--- src/rtl/instr_encoder_loader_if.sv ---
`default_nettype none
// +--------------------------------------------------------------------------+
// | instr_encoder_loader_if: tuple handshake and memory write bus            |
// | Revision: 1.0                                                             |
// +--------------------------------------------------------------------------+
interface instr_encoder_loader_if #(
  parameter int ADDR_W = 9
);
  logic              in_valid;
  logic              in_ready;
  logic [4:0]        Opcode;
  logic [3:0]        Ra;
  logic [3:0]        Rb;
  logic [3:0]        Rc;
  logic [18:0]       C;
  logic [3:0]        C2;
  logic [22:0]       Jaddr;
  logic              mem_we;
  logic [ADDR_W-1:0] mem_addr;
  logic [31:0]       mem_data;
  logic              mem_ack;

  modport master (
    output in_valid, Opcode, Ra, Rb, Rc, C, C2, Jaddr, mem_ack,
    input  in_ready, mem_we, mem_addr, mem_data
  );

  modport slave (
    input  in_valid, Opcode, Ra, Rb, Rc, C, C2, Jaddr, mem_ack,
    output in_ready, mem_we, mem_addr, mem_data
  );
endinterface
`default_nettype wire

--- src/rtl/instr_encoder_loader.sv ---
`default_nettype none
// +--------------------------------------------------------------------------+
// | instr_encoder_loader: packs field tuples into IR-format words, loads mem |
// | Revision: 1.0                                                             |
// +--------------------------------------------------------------------------+
module instr_encoder_loader #(
  parameter int ADDR_W      = 9,
  parameter int START_ADDR  = 0,
  parameter int ACK_TIMEOUT = 15
) (
  input  wire logic                Clock,
  input  wire logic                Clear,
  input  wire logic                start,
  instr_encoder_loader_if.slave    bus,
  output logic                     busy,
  output logic                     done,
  output logic                     halted,
  output logic                     full,
  output logic                     timeout,
  output logic                     illegal,
  output logic [ADDR_W:0]          word_count,
  output logic [7:0]               err_count
);

  localparam int         WAIT_W    = (ACK_TIMEOUT > 1) ? $clog2(ACK_TIMEOUT) : 1;
  localparam logic [4:0] OP_HALT   = 5'b11011;

  typedef enum logic [1:0] {
    S_IDLE   = 2'd0,
    S_ACCEPT = 2'd1,
    S_WRITE  = 2'd2,
    S_DONE   = 2'd3
  } state_t;

  state_t              state_q, state_d;
  logic [ADDR_W-1:0]   addr_q, addr_d;
  logic [ADDR_W-1:0]   mem_addr_q, mem_addr_d;
  logic [31:0]         mem_data_q, mem_data_d;
  logic [ADDR_W:0]     word_count_q, word_count_d;
  logic [7:0]          err_count_q, err_count_d;
  logic [WAIT_W-1:0]   wait_q, wait_d;
  logic                halted_q, halted_d;
  logic                full_q, full_d;
  logic                timeout_q, timeout_d;
  logic                illegal_q, illegal_d;

  logic [31:0]         enc_word;
  logic                enc_legal;
  logic                last_addr;

  // Field placement mirrors the IR decode; unused bits stay zero.
  always_comb begin
    enc_word  = '0;
    enc_legal = 1'b1;
    case (bus.Opcode) inside
      [5'd0:5'd2], [5'd12:5'd14]: enc_word = {bus.Opcode, bus.Ra, bus.Rb, bus.C};
      [5'd3:5'd11]:               enc_word = {bus.Opcode, bus.Ra, bus.Rb, bus.Rc, 15'd0};
      [5'd15:5'd18]:              enc_word = {bus.Opcode, bus.Ra, bus.Rb, 19'd0};
      5'd19:                      enc_word = {bus.Opcode, bus.Ra, bus.C2, bus.C};
      [5'd20:5'd21]:              enc_word = {bus.Opcode, bus.Ra, bus.Jaddr};
      [5'd22:5'd25]:              enc_word = {bus.Opcode, bus.Ra, 23'd0};
      [5'd26:5'd27]:              enc_word = {bus.Opcode, 27'd0};
      default:                    enc_legal = 1'b0;
    endcase
  end

  assign last_addr = (addr_q == {ADDR_W{1'b1}});

  always_comb begin
    state_d      = state_q;
    addr_d       = addr_q;
    mem_addr_d   = mem_addr_q;
    mem_data_d   = mem_data_q;
    word_count_d = word_count_q;
    err_count_d  = err_count_q;
    wait_d       = wait_q;
    halted_d     = halted_q;
    full_d       = full_q;
    timeout_d    = timeout_q;
    illegal_d    = 1'b0;

    case (state_q)
      S_IDLE, S_DONE: begin
        if (start) begin
          state_d      = S_ACCEPT;
          addr_d       = ADDR_W'(START_ADDR);
          word_count_d = '0;
          err_count_d  = '0;
          halted_d     = 1'b0;
          full_d       = 1'b0;
          timeout_d    = 1'b0;
        end
      end
      S_ACCEPT: begin
        if (bus.in_valid) begin
          if (enc_legal) begin
            mem_data_d = enc_word;
            mem_addr_d = addr_q;
            wait_d     = '0;
            state_d    = S_WRITE;
          end else begin
            illegal_d = 1'b1;
            if (err_count_q != 8'hFF) err_count_d = err_count_q + 8'd1;
          end
        end
      end
      S_WRITE: begin
        if (bus.mem_ack) begin
          word_count_d = word_count_q + {{ADDR_W{1'b0}}, 1'b1};
          // The address saturates at the top word rather than wrapping.
          if (!last_addr) addr_d = addr_q + {{(ADDR_W-1){1'b0}}, 1'b1};
          if (mem_data_q[31:27] == OP_HALT) begin
            state_d  = S_DONE;
            halted_d = 1'b1;
          end else if (last_addr) begin
            state_d = S_DONE;
            full_d  = 1'b1;
          end else begin
            state_d = S_ACCEPT;
          end
        end else if (wait_q == WAIT_W'(ACK_TIMEOUT - 1)) begin
          state_d   = S_DONE;
          timeout_d = 1'b1;
        end else begin
          wait_d = wait_q + WAIT_W'(1);
        end
      end
      default: state_d = S_IDLE;
    endcase
  end

  always_ff @(posedge Clock or negedge Clear) begin
    if (!Clear) begin
      state_q      <= S_IDLE;
      addr_q       <= '0;
      mem_addr_q   <= '0;
      mem_data_q   <= '0;
      word_count_q <= '0;
      err_count_q  <= '0;
      wait_q       <= '0;
      halted_q     <= 1'b0;
      full_q       <= 1'b0;
      timeout_q    <= 1'b0;
      illegal_q    <= 1'b0;
    end else begin
      state_q      <= state_d;
      addr_q       <= addr_d;
      mem_addr_q   <= mem_addr_d;
      mem_data_q   <= mem_data_d;
      word_count_q <= word_count_d;
      err_count_q  <= err_count_d;
      wait_q       <= wait_d;
      halted_q     <= halted_d;
      full_q       <= full_d;
      timeout_q    <= timeout_d;
      illegal_q    <= illegal_d;
    end
  end

  assign bus.in_ready = (state_q == S_ACCEPT);
  assign bus.mem_we   = (state_q == S_WRITE);
  assign bus.mem_addr = mem_addr_q;
  assign bus.mem_data = mem_data_q;
  assign busy         = (state_q == S_ACCEPT) || (state_q == S_WRITE);
  assign done         = (state_q == S_DONE);
  assign halted       = halted_q;
  assign full         = full_q;
  assign timeout      = timeout_q;
  assign illegal      = illegal_q;
  assign word_count   = word_count_q;
  assign err_count    = err_count_q;

endmodule
`default_nettype wire

--- src/flat_wrapper.sv ---
// flat-port wrapper written by rule: the top's interface ports become plain ports
module instr_encoder_loader_flat 
#(
  parameter int ADDR_W      = 9,
  parameter int START_ADDR  = 0,
  parameter int ACK_TIMEOUT = 15
)
  (Clock, Clear, start, busy, done, halted, full, timeout, illegal, word_count, err_count, bus_in_valid, bus_Opcode, bus_Ra, bus_Rb, bus_Rc, bus_C, bus_C2, bus_Jaddr, bus_mem_ack, bus_in_ready, bus_mem_we, bus_mem_addr, bus_mem_data);
  instr_encoder_loader_if #(.ADDR_W(ADDR_W)) bus_i ();
  input  wire logic Clock;
  input  wire logic Clear;
  input  wire logic start;
  output logic busy;
  output logic done;
  output logic halted;
  output logic full;
  output logic timeout;
  output logic illegal;
  output logic [ADDR_W:0] word_count;
  output logic [7:0] err_count;
  input wire logic [$bits(bus_i.in_valid)-1:0] bus_in_valid;
  input wire logic [$bits(bus_i.Opcode)-1:0] bus_Opcode;
  input wire logic [$bits(bus_i.Ra)-1:0] bus_Ra;
  input wire logic [$bits(bus_i.Rb)-1:0] bus_Rb;
  input wire logic [$bits(bus_i.Rc)-1:0] bus_Rc;
  input wire logic [$bits(bus_i.C)-1:0] bus_C;
  input wire logic [$bits(bus_i.C2)-1:0] bus_C2;
  input wire logic [$bits(bus_i.Jaddr)-1:0] bus_Jaddr;
  input wire logic [$bits(bus_i.mem_ack)-1:0] bus_mem_ack;
  output wire logic [$bits(bus_i.in_ready)-1:0] bus_in_ready;
  output wire logic [$bits(bus_i.mem_we)-1:0] bus_mem_we;
  output wire logic [$bits(bus_i.mem_addr)-1:0] bus_mem_addr;
  output wire logic [$bits(bus_i.mem_data)-1:0] bus_mem_data;
  assign bus_i.in_valid = bus_in_valid;
  assign bus_i.Opcode = bus_Opcode;
  assign bus_i.Ra = bus_Ra;
  assign bus_i.Rb = bus_Rb;
  assign bus_i.Rc = bus_Rc;
  assign bus_i.C = bus_C;
  assign bus_i.C2 = bus_C2;
  assign bus_i.Jaddr = bus_Jaddr;
  assign bus_i.mem_ack = bus_mem_ack;
  assign bus_in_ready = bus_i.in_ready;
  assign bus_mem_we = bus_i.mem_we;
  assign bus_mem_addr = bus_i.mem_addr;
  assign bus_mem_data = bus_i.mem_data;
  instr_encoder_loader #(.ADDR_W(ADDR_W), .START_ADDR(START_ADDR), .ACK_TIMEOUT(ACK_TIMEOUT)) u_core (.Clock(Clock), .Clear(Clear), .start(start), .bus(bus_i), .busy(busy), .done(done), .halted(halted), .full(full), .timeout(timeout), .illegal(illegal), .word_count(word_count), .err_count(err_count));
endmodule
--- config.mk ---
export PLATFORM = ihp-sg13g2
export DESIGN_NAME = instr_encoder_loader_flat
export DESIGN_NICKNAME = d
export VERILOG_FILES = /design/src/rtl/instr_encoder_loader_if.sv /design/src/rtl/instr_encoder_loader.sv /design/src/flat_wrapper.sv
export SDC_FILE = /design/constraint.sdc
export NUM_CORES = 1
export LEC_CHECK = 0
export BUFFER_PORTS_ARGS = -buffer_cell sg13g2_buf_2
export CORE_ASPECT_RATIO = 0.75
export CORE_MARGIN = 20
export CORE_UTILIZATION = 53
export CTS_CLUSTER_SIZE = 7
export DETAILED_ROUTE_END_ITERATION = 10
export HOLD_SLACK_MARGIN = 0.15
export PLACE_DENSITY = 0.83
export SETUP_SLACK_MARGIN = 0.05
export SLEW_MARGIN = 20
export SYNTH_ARGS = -nofsm -noshare
export SYNTH_HDL_FRONTEND = slang
export SYNTH_SLANG_ARGS = --single-unit
--- constraint.sdc ---
create_clock -name Clock -period 1.4 [get_ports Clock]
set_input_delay 0.14 -clock Clock [delete_from_list [all_inputs] [get_ports Clock]]
set_output_delay 0.14 -clock Clock [all_outputs]
set_load 0.02 [all_outputs]
## After elaboration in Yosys (flattened, before gate mapping)

Cells that the tools add are included.

| word-level totals | value |
|---|---|
| flip-flop bits (word level) | 78 |
| output and inout port bits | 67 |

| operators by class | value |
|---|---|
| order comparisons | 14 |
| $add $sub $neg | 4 |
| equal/unequal tests | 22 |
| multiplexer cells | 53 |
| reductions and logical operators | 23 |

Operators by type and width:

| operator | number |
|---|---|
| $mux W32 | 7 |
| $mux W8 | 4 |
| $mux W9 | 3 |
| $le A5 B5 Y1 const B | 4 |
| $mux W10 | 2 |
| $pmux W10 S2 | 1 |
| $mux W1 | 18 |
| $pmux W9 S2 | 1 |
| $mux W4 | 4 |
| $ne A2 B2 Y1 const B | 8 |
| $pmux W8 S2 | 1 |
| $reduce_and A4 Y1 | 4 |
| $ge A5 B5 Y1 const B | 3 |
| $reduce_and A5 Y1 | 3 |
| $mux W2 | 7 |
| $add A10 B1 Y10 const B | 1 |
| $eq A5 B5 Y1 const B | 2 |
| $ge A5 B4 Y1 const B | 2 |
| $le A5 B4 Y1 const B | 2 |
| $ne A2 B1 Y1 const B | 5 |
| $add A9 B1 Y9 const B | 1 |
| $eq A9 B9 Y1 const B | 1 |
| $add A8 B1 Y8 const B | 1 |
| $ne A8 B8 Y1 const B | 1 |
| other kinds (17) | 30 |

## Longest topological paths before layout

Gate-level depths: netlist of run 1.

| logic depth | value |
|---|---|
| depth after elaboration | 12 |
| gate-level depth with buffers | 8 |

## Worst setup path after synthesis of run 1

OpenSTA, ideal clock, no wires.

| timing | value |
|---|---|
| kind | register to register |
| start | reg u_core.err_count_q[2], in the netlist u_core.err_count[2] |
| end | reg u_core.err_count_q[0], in the netlist u_core.err_count[0] |
| library setup time | 0.127 ns |
| stages on the path, launching flop included | 7 |
| required time | 1.273 ns |
| data arrival time | 0.921 ns |
| buffers on the path | 2 |
| path slack | 0.352 ns |
| path through | dfrbpq_1 -> buf_8 -> nand4_1 -> or2_1 -> a21o_1 -> buf_4 -> o21ai_1 |

| between the ends | value |
|---|---|
| longest elaborated chain between the ends | 3 |

Ends and longest elaborated chain:

| what | RTL line | text |
|---|---|---|
| start, declared | instr_encoder_loader.sv:40 | `logic [7:0] err_count_q, err_count_d;` |
| start signal, assigned | instr_encoder_loader.sv:151 | `err_count_q <= err_count_d;` |
| $ne A8 B8 Y1 | instr_encoder_loader.sv:103 | `if (err_count_q != 8'hFF) err_count_d = err_count_q + 8'd1;` |
| $ne A2 B1 Y1 (no source line) | -- |  |
| $reduce_and A5 Y1 (no source line) | -- |  |

No other way between the ends.
A chain may end at the register's enable or synchronous reset.

## Worst setup path after layout of run 1

| timing | value |
|---|---|
| start | reg u_core.state_q[0] |
| end | out bus_in_ready |

| between the ends | value |
|---|---|
| longest elaborated chain between the ends | 1 |

Ends and longest elaborated chain:

| what | RTL line | text |
|---|---|---|
| start, declared | instr_encoder_loader.sv:35 | `state_t state_q, state_d;` |
| start signal, assigned | instr_encoder_loader.sv:146 | `state_q <= state_d;` |
| $eq A2 B1 Y1 | instr_encoder_loader.sv:160 | `assign bus.in_ready = (state_q == S_ACCEPT);` |
| end, declared | flat_wrapper.sv:30 | `output wire logic [$bits(bus_i.in_ready)-1:0] bus_in_ready;` |

No other way between the ends.

==> results of run 1 <==
==> power groups by stage <==
stage	clock (W)	combinational (W)	sequential [W]
2_1_floorplan	0	0.00131	0.00450
3_3_place_gp	0	0.00214	0.00428
3_5_place_dp	0	0.00222	0.00430
4_1_cts	0.00244	0.00234	0.00428
5_1_grt	0.00252	0.00258	0.00435
6_report	0.00242	0.00239	0.00429
==> logic make-up after synthesis <==
group | after synthesis | synth area share, %
AO/OA/AOI/OAI | 112 | 15.2
XOR/XNOR | 2 | 0.377
buffers and inverters | 82 | 11.0
flip-flops | 78 | 49.7
multiplexers | 18 | 4.25
AND/OR/NAND/NOR | 161 | 19.5
==> layer usage <==
metal,global-route usage [%],routed length (um)
Metal5,0,3
Metal4,0.494,917
Metal3,15.9,8830
Metal2,23.7,9650
==> state kept, by name, summed over array words and instances, names as in the netlist <==
signal               count
u_core.timeout           1
u_core.addr_q            9
u_core.wait_q            4
u_core.bus.mem_addr      9
u_core.word_count       10
u_core.state_q           2
u_core.err_count         8
u_core.bus.mem_data     32
u_core.illegal           1
u_core.halted            1
u_core.full              1
==> metrics by stage <==
step	util [%]	worst slack [ns]	cell area (um^2)	std cells	power (W)
2_1_floorplan	-	0.352	7690	453	0.00581
3_3_place_gp	63.9	0.243	8710	599	0.00642
3_5_place_dp	63.9	0.197	8710	599	0.00652
4_1_cts	76.9	0.149	10500	680	0.00907
5_1_grt	77.1	0.0585	10500	684	0.00945
6_report	77.1	0.160	10500	684	0.00910
==> worst paths after layout <==
check / to
worst max-delay path: bus_in_ready
worst min-delay path: u_core.bus.mem_data[19]
worst max register to register: u_core.bus.mem_data[3]
worst min register to register: u_core.bus.mem_addr[3]
max in group asynchronous: u_core.bus.mem_data[30]
min in group asynchronous: u_core.addr_q[4]
==> worst reg2reg max path: stages (launching register included) <==
cell and delay [ns]:
dfrbpq_1 0.25, nand3b_1 0.20, nand2b_1 0.15, buf_1 0.16, buf_1 0.17, a21oi_1 0.11, a22oi_1 0.06
==> cell type report <==
class	instances	area, um^2
clock inverters	2	10.9
repair buffers	247	2650
multi-input cells	293	3030
fillers	527	3120
clock buffers	17	749
flip-flops and latches	78	3820
inverters	47	258
==> cells in the mapped netlist <==
master	number	area, um^2
nor3_2	2	32.7
xor2_1	1	14.5
and4_1	3	43.5
nand2b_1	23	209
nor2_2	3	32.7
nor3_1	7	63.5
nand3b_1	4	50.8
nand3_1	19	172
buf_2	9	81.6
or3_1	3	38.1
inv_2	1	7.26
and3_1	10	127
buf_1	1	7.26
and2_1	15	136
buf_4	10	145
o21ai_1	22	200
nor4_1	1	10.9
inv_1	46	250
a221oi_1	9	131
buf_8	15	354
or4_1	1	14.5
a21o_1	16	203
a22oi_1	28	304
xnor2_1	1	14.5
nand2b_2	1	14.5
nor2_1	26	189
mux2_1	18	327
nor2b_1	3	27.2
or2_1	3	27.2
nand4_1	10	109
a21oi_1	37	336
nand2_2	1	10.9
nand2_1	26	189
dfrbpq_1	78	3820
==> what timing repair did <==
item	in CTS	in global routing
endpoints found under the hold margin	34	0
hold buffers	62	0
endpoints found under the setup margin	0	3
setup buffers	0	4
==> out/qor.txt, run 1 <==
CP endpoint kind - output port
failing checks - fanout limit
largest fanout on the critical path - 7
mean post-synth cell area - 17.0 um^2
GP Congestion - 0.634
Clk pwr share - 26.6%
Core ar. - 0.0136 mm^2
post-DP HPWL - 13700 um
Worst path slowest cell - dfrbpq_1
die footprint - 0.0259 mm^2
Max Cap Viol - 0
htree depth - 4
WHS Path Cells - 4
post-synthesis register bit count - 78
Reg power frac - 47.2%
maximum root-to-sink buffer count - 2
post-layout minimum cycle time - 1.24 ns
n_diodes - 0
total track usage - 9.83%
hold slack - 0.165 ns
Hold Startpoint - bus_C2[0]
Root Driver - buf_8
Crit path largest cell delay - 0.25 ns
vias per cell - 6.24
synth unique cells - 34
RR Startpoint - u_core.state_q[0]
delay-heaviest family, CP - buffers and inverters
launch point of the critical path - u_core.state_q[0]
DRC - 0
top achievable clock speed - 0.807 GHz
Slew Limit Fails - 0
HP Class - in2reg
fraction of layout cells with a size suffix above 1 - 24.6%
synthesized instance count - 453
combinational power share - 26.2%
crit path DAT - 1.10 ns
crit path launch type - flip-flop
Worst EP required - 1.26 ns
Pre-antenna DRT Iters - 5
setup_tns - 0 ns
Static Leak - 297 nW
final setup fails - 0
final net count - 752
WS Path Type - reg2out
IO buf count - 134
Pwr Density - 866 mW/mm^2
P_sw - 0.00246 W
Final Hold Violating Endpoints - 0
commonest non-fill, non-tap cell in the layout - buf_2
top-level I/O count - 135
worst skew pair latency - 0.29 ns
RSZ-0062 raised after global routing - no
final WL - 19400 um
mapped cell area - 0.00769 mm^2
Worst Path Buf+Inv - 3
clk_skew - 0.00629 ns
TritonCTS clock tree - built
clock net sink count - 78
initial antenna violation count - 0
num rows - 26
R2R cell count - 6
Die H - 144 um
critical path, cell by cell - buf_1 -> nand2b_1 -> inv_1 -> buf_2
syn_nets - 521
max-fanout violation count - 1
P&R area growth vs syn - 36.7%
grt ovf - 0
Slew headroom - 85.8%
Pint - 0.00664 W
Vias - 4265
WL/cell - 28.4 um
flop-to-flop setup slack - 0.19 ns
Sw Ratio - 27.1%
largest net degree at the start of global routing - 17
DRT antenna net count - 0
vias in the first global route - 4238
post-synthesis sequential area ratio - 49.7%
number of cells on the critical path - 4
Die W - 179 um
First DRT Iteration DRCs - 361
tap cells - 0
Resize count post-CTS - 0
starting density of the core - 56.4%
run status - complete, but fails checks
Synth Warn # - 1
most frequent cells in the layout - 140 x buf_2, 78 x dfrbpq_1, 62 x dlygate4sd3_1
period utilization - 88.6%
VDD IR-drop max - 15.3 mV
first-pass GRT wire length - 29000 um
Worst-path clk slew - 0.03 ns
CTS Buf Count - 17
worst-margin pin slew - 0.356 ns
Note: power is estimated with default switching activity, not from simulation.
==> run 2: changes to the inputs <==
BUFFER_PORTS_ARGS = -buffer_cell sg13g2_buf_4   (was -buffer_cell sg13g2_buf_2)
CORE_MARGIN = unset   (was 20)
clock period = 1.24 ns   (was 1.4 ns; I/O delays follow)
==> run 2 against run 1 <==
The flow still finishes with violations (fanout limit). Power up 19%. Design area increased by 9.3%. Register-to-register slack got worse by 0.09 ns. Highest routed layer is now Metal4. Critical endpoint is now u_core.bus.mem_data[16]. Via count up 1.8%. Critical path type is now in2reg. Worst setup slack got worse by 0.091 ns. Clock-buffer cell count stayed put. Combinational power grew 33%. Sequential power up 14%. Largest power group unchanged. Largest cell class unchanged.
==> out/qor.txt, run 2 (synthesized netlist as in run 1, its figures left out) <==
total power - 0.0108 W
CP endpoint kind - flip-flop
setup_tns - 0 ns
TritonCTS clock tree - built
crit path launch type - input pin
hold slack - 0.195 ns
Metal2 wire length - 10200 um
final WL - 20600 um
post-layout minimum cycle time - 1.17 ns
WL/cell - 29.2 um
CTS Buf Count - 17
Multi-input gate area - 0.00303 mm^2
Core ar. - 0.0142 mm^2
routed length on Metal3 - 9240 um
Slew Limit Fails - 0
Fillers - 464
commonest non-fill, non-tap cell in the layout - buf_4
R2R cell count - 6
vias per cell - 6.15
P&R area growth vs syn - 49.4%
clock net sink count - 78
final setup fails - 0
Worst EP required - 1.39 ns
post-DP HPWL - 14100 um
most frequent cells in the layout - 137 x buf_4, 77 x dfrbpq_1, 67 x dlygate4sd3_1
IO buf count - 134
crit path DAT - 1.32 ns
Worst Hold End - u_core.bus.mem_data[31]
P_sw - 0.00287 W
combinational power share - 29.5%
Pint - 0.00792 W
largest net degree at the start of global routing - 17
Metal4 WL - 1240 um
failing checks - fanout limit
VDD IR-drop max - 15.9 mV
n_diodes - 0
Hold Startpoint - bus_Opcode[2]
Root Driver - buf_8
DP Area - 0.00949 mm^2
Max Cap Viol - 0
First DRT Iteration DRCs - 427
reg2reg end - u_core.addr_q[7]
die footprint - 0.0243 mm^2
htree depth - 4
RR Startpoint - u_core.state_q[0]
max-fanout violation count - 1
period utilization - 94.5%
starting density of the core - 54.3%
Design Area, Final - 0.0115 mm^2
HP Class - in2reg
Cells after DPL - 608
DR top layer - Metal4
grt ovf - 0
Slew headroom - 86.5%
num rows - 27
DRC - 0
Static Leak - 301 nW
clk_skew - 0.0103 ns
Worst-path clk slew - 0.03 ns
fraction of layout cells with a size suffix above 1 - 26.2%
Pwr Density - 938 mW/mm^2
DRT antenna net count - 0
run status - complete, but fails checks
top achievable clock speed - 0.854 GHz
flop-to-flop setup slack - 0.10 ns
WHS Path Cells - 5
Vias - 4340
total track usage - 11.6%
register area - 0.00382 mm^2
Final Hold Violating Endpoints - 0
Die W - 174 um
max reg flops - 32
GP Congestion - 0.619
first-pass GRT wire length - 31500 um
final net count - 774
Clk pwr share - 25.4%
Sw Ratio - 26.6%
worst skew pair latency - 0.30 ns
Die H - 139 um
WS Path Type - in2reg
initial antenna violation count - 0
RSZ-0062 raised after global routing - yes
Post-Layout Cell Count - 706
Reg power frac - 45.1%
worst-margin pin slew - 0.340 ns
top-level I/O count - 135
tap cells - 0
largest fanout on the critical path - 8
maximum root-to-sink buffer count - 2
vias in the first global route - 4387
Pre-antenna DRT Iters - 5
[run 2: cell type report]
class	instances	area share (%)
Sequential cell	78	33.3
Timing Repair Buffer	269	31.5
Multi-Input combinational cell	293	26.4
Clock buffer	17	6.52
Inverter	47	2.27
Clock inverter	2	0.0947
[run 2: worst max-delay path: stages]
cell           delay (ns)
dlygate4sd3_1        0.35
buf_4                0.10
and3_2               0.17
a22oi_1              0.16
buf_1                0.18
nand2b_1             0.14
a22oi_1              0.10
[run 2: per-stage QoR]
| stage | setup WS (ns) | util [%] |
|---|---|---|
| after floorplan | 0.192 | - |
| after global placement | 0.120 | 66.9 |
| after detailed placement | -0.00202 | 67.0 |
| after CTS | 0.0389 | 80.2 |
| after global routing | 0.0230 | 81.2 |
| final | 0.0687 | 81.2 |
[run 2: timing repair]
item / in CTS / in global routing
hold buffers: 67 / 0
gates resized for setup: 1 / 18
endpoints found under the hold margin: 35 / 0
pin swaps: 0 / 6
endpoints found under the setup margin: 1 / 33
setup buffers: 1 / 11
[run 2: power by group through the flow]
stage               Clock (W)  Sequential [W]  Combinational [W]
floorplan                   0         0.00508            0.00148
global placement            0         0.00484            0.00280
detailed placement          0         0.00486            0.00289
CTS                   0.00277         0.00485            0.00303
global route          0.00288         0.00493            0.00343
finish                0.00274         0.00487            0.00318
[run 2: worst max-delay path by stage]
stage,from,to,depth (start not counted)
6_report,bus_Opcode[0],u_core.bus.mem_data[16],7
5_1_grt,bus_in_valid,u_core.bus.mem_data[16],8
4_1_cts,u_core.state_q[0],u_core.addr_q[7],6
3_5_place_dp,bus_Opcode[3],u_core.bus.mem_data[19],7
3_3_place_gp,u_core.state_q[1],u_core.bus.mem_data[21],7
2_1_floorplan,u_core.err_count[2],u_core.err_count[0],6
[run 2: per-layer routing]
metal | GRT usage [%] | up-vias
Metal3 | 17.6 | 185
Metal4 | 1.44 | 0
Metal1 | - | 2127
Metal5 | 0 | -
Metal2 | 29.2 | 2028
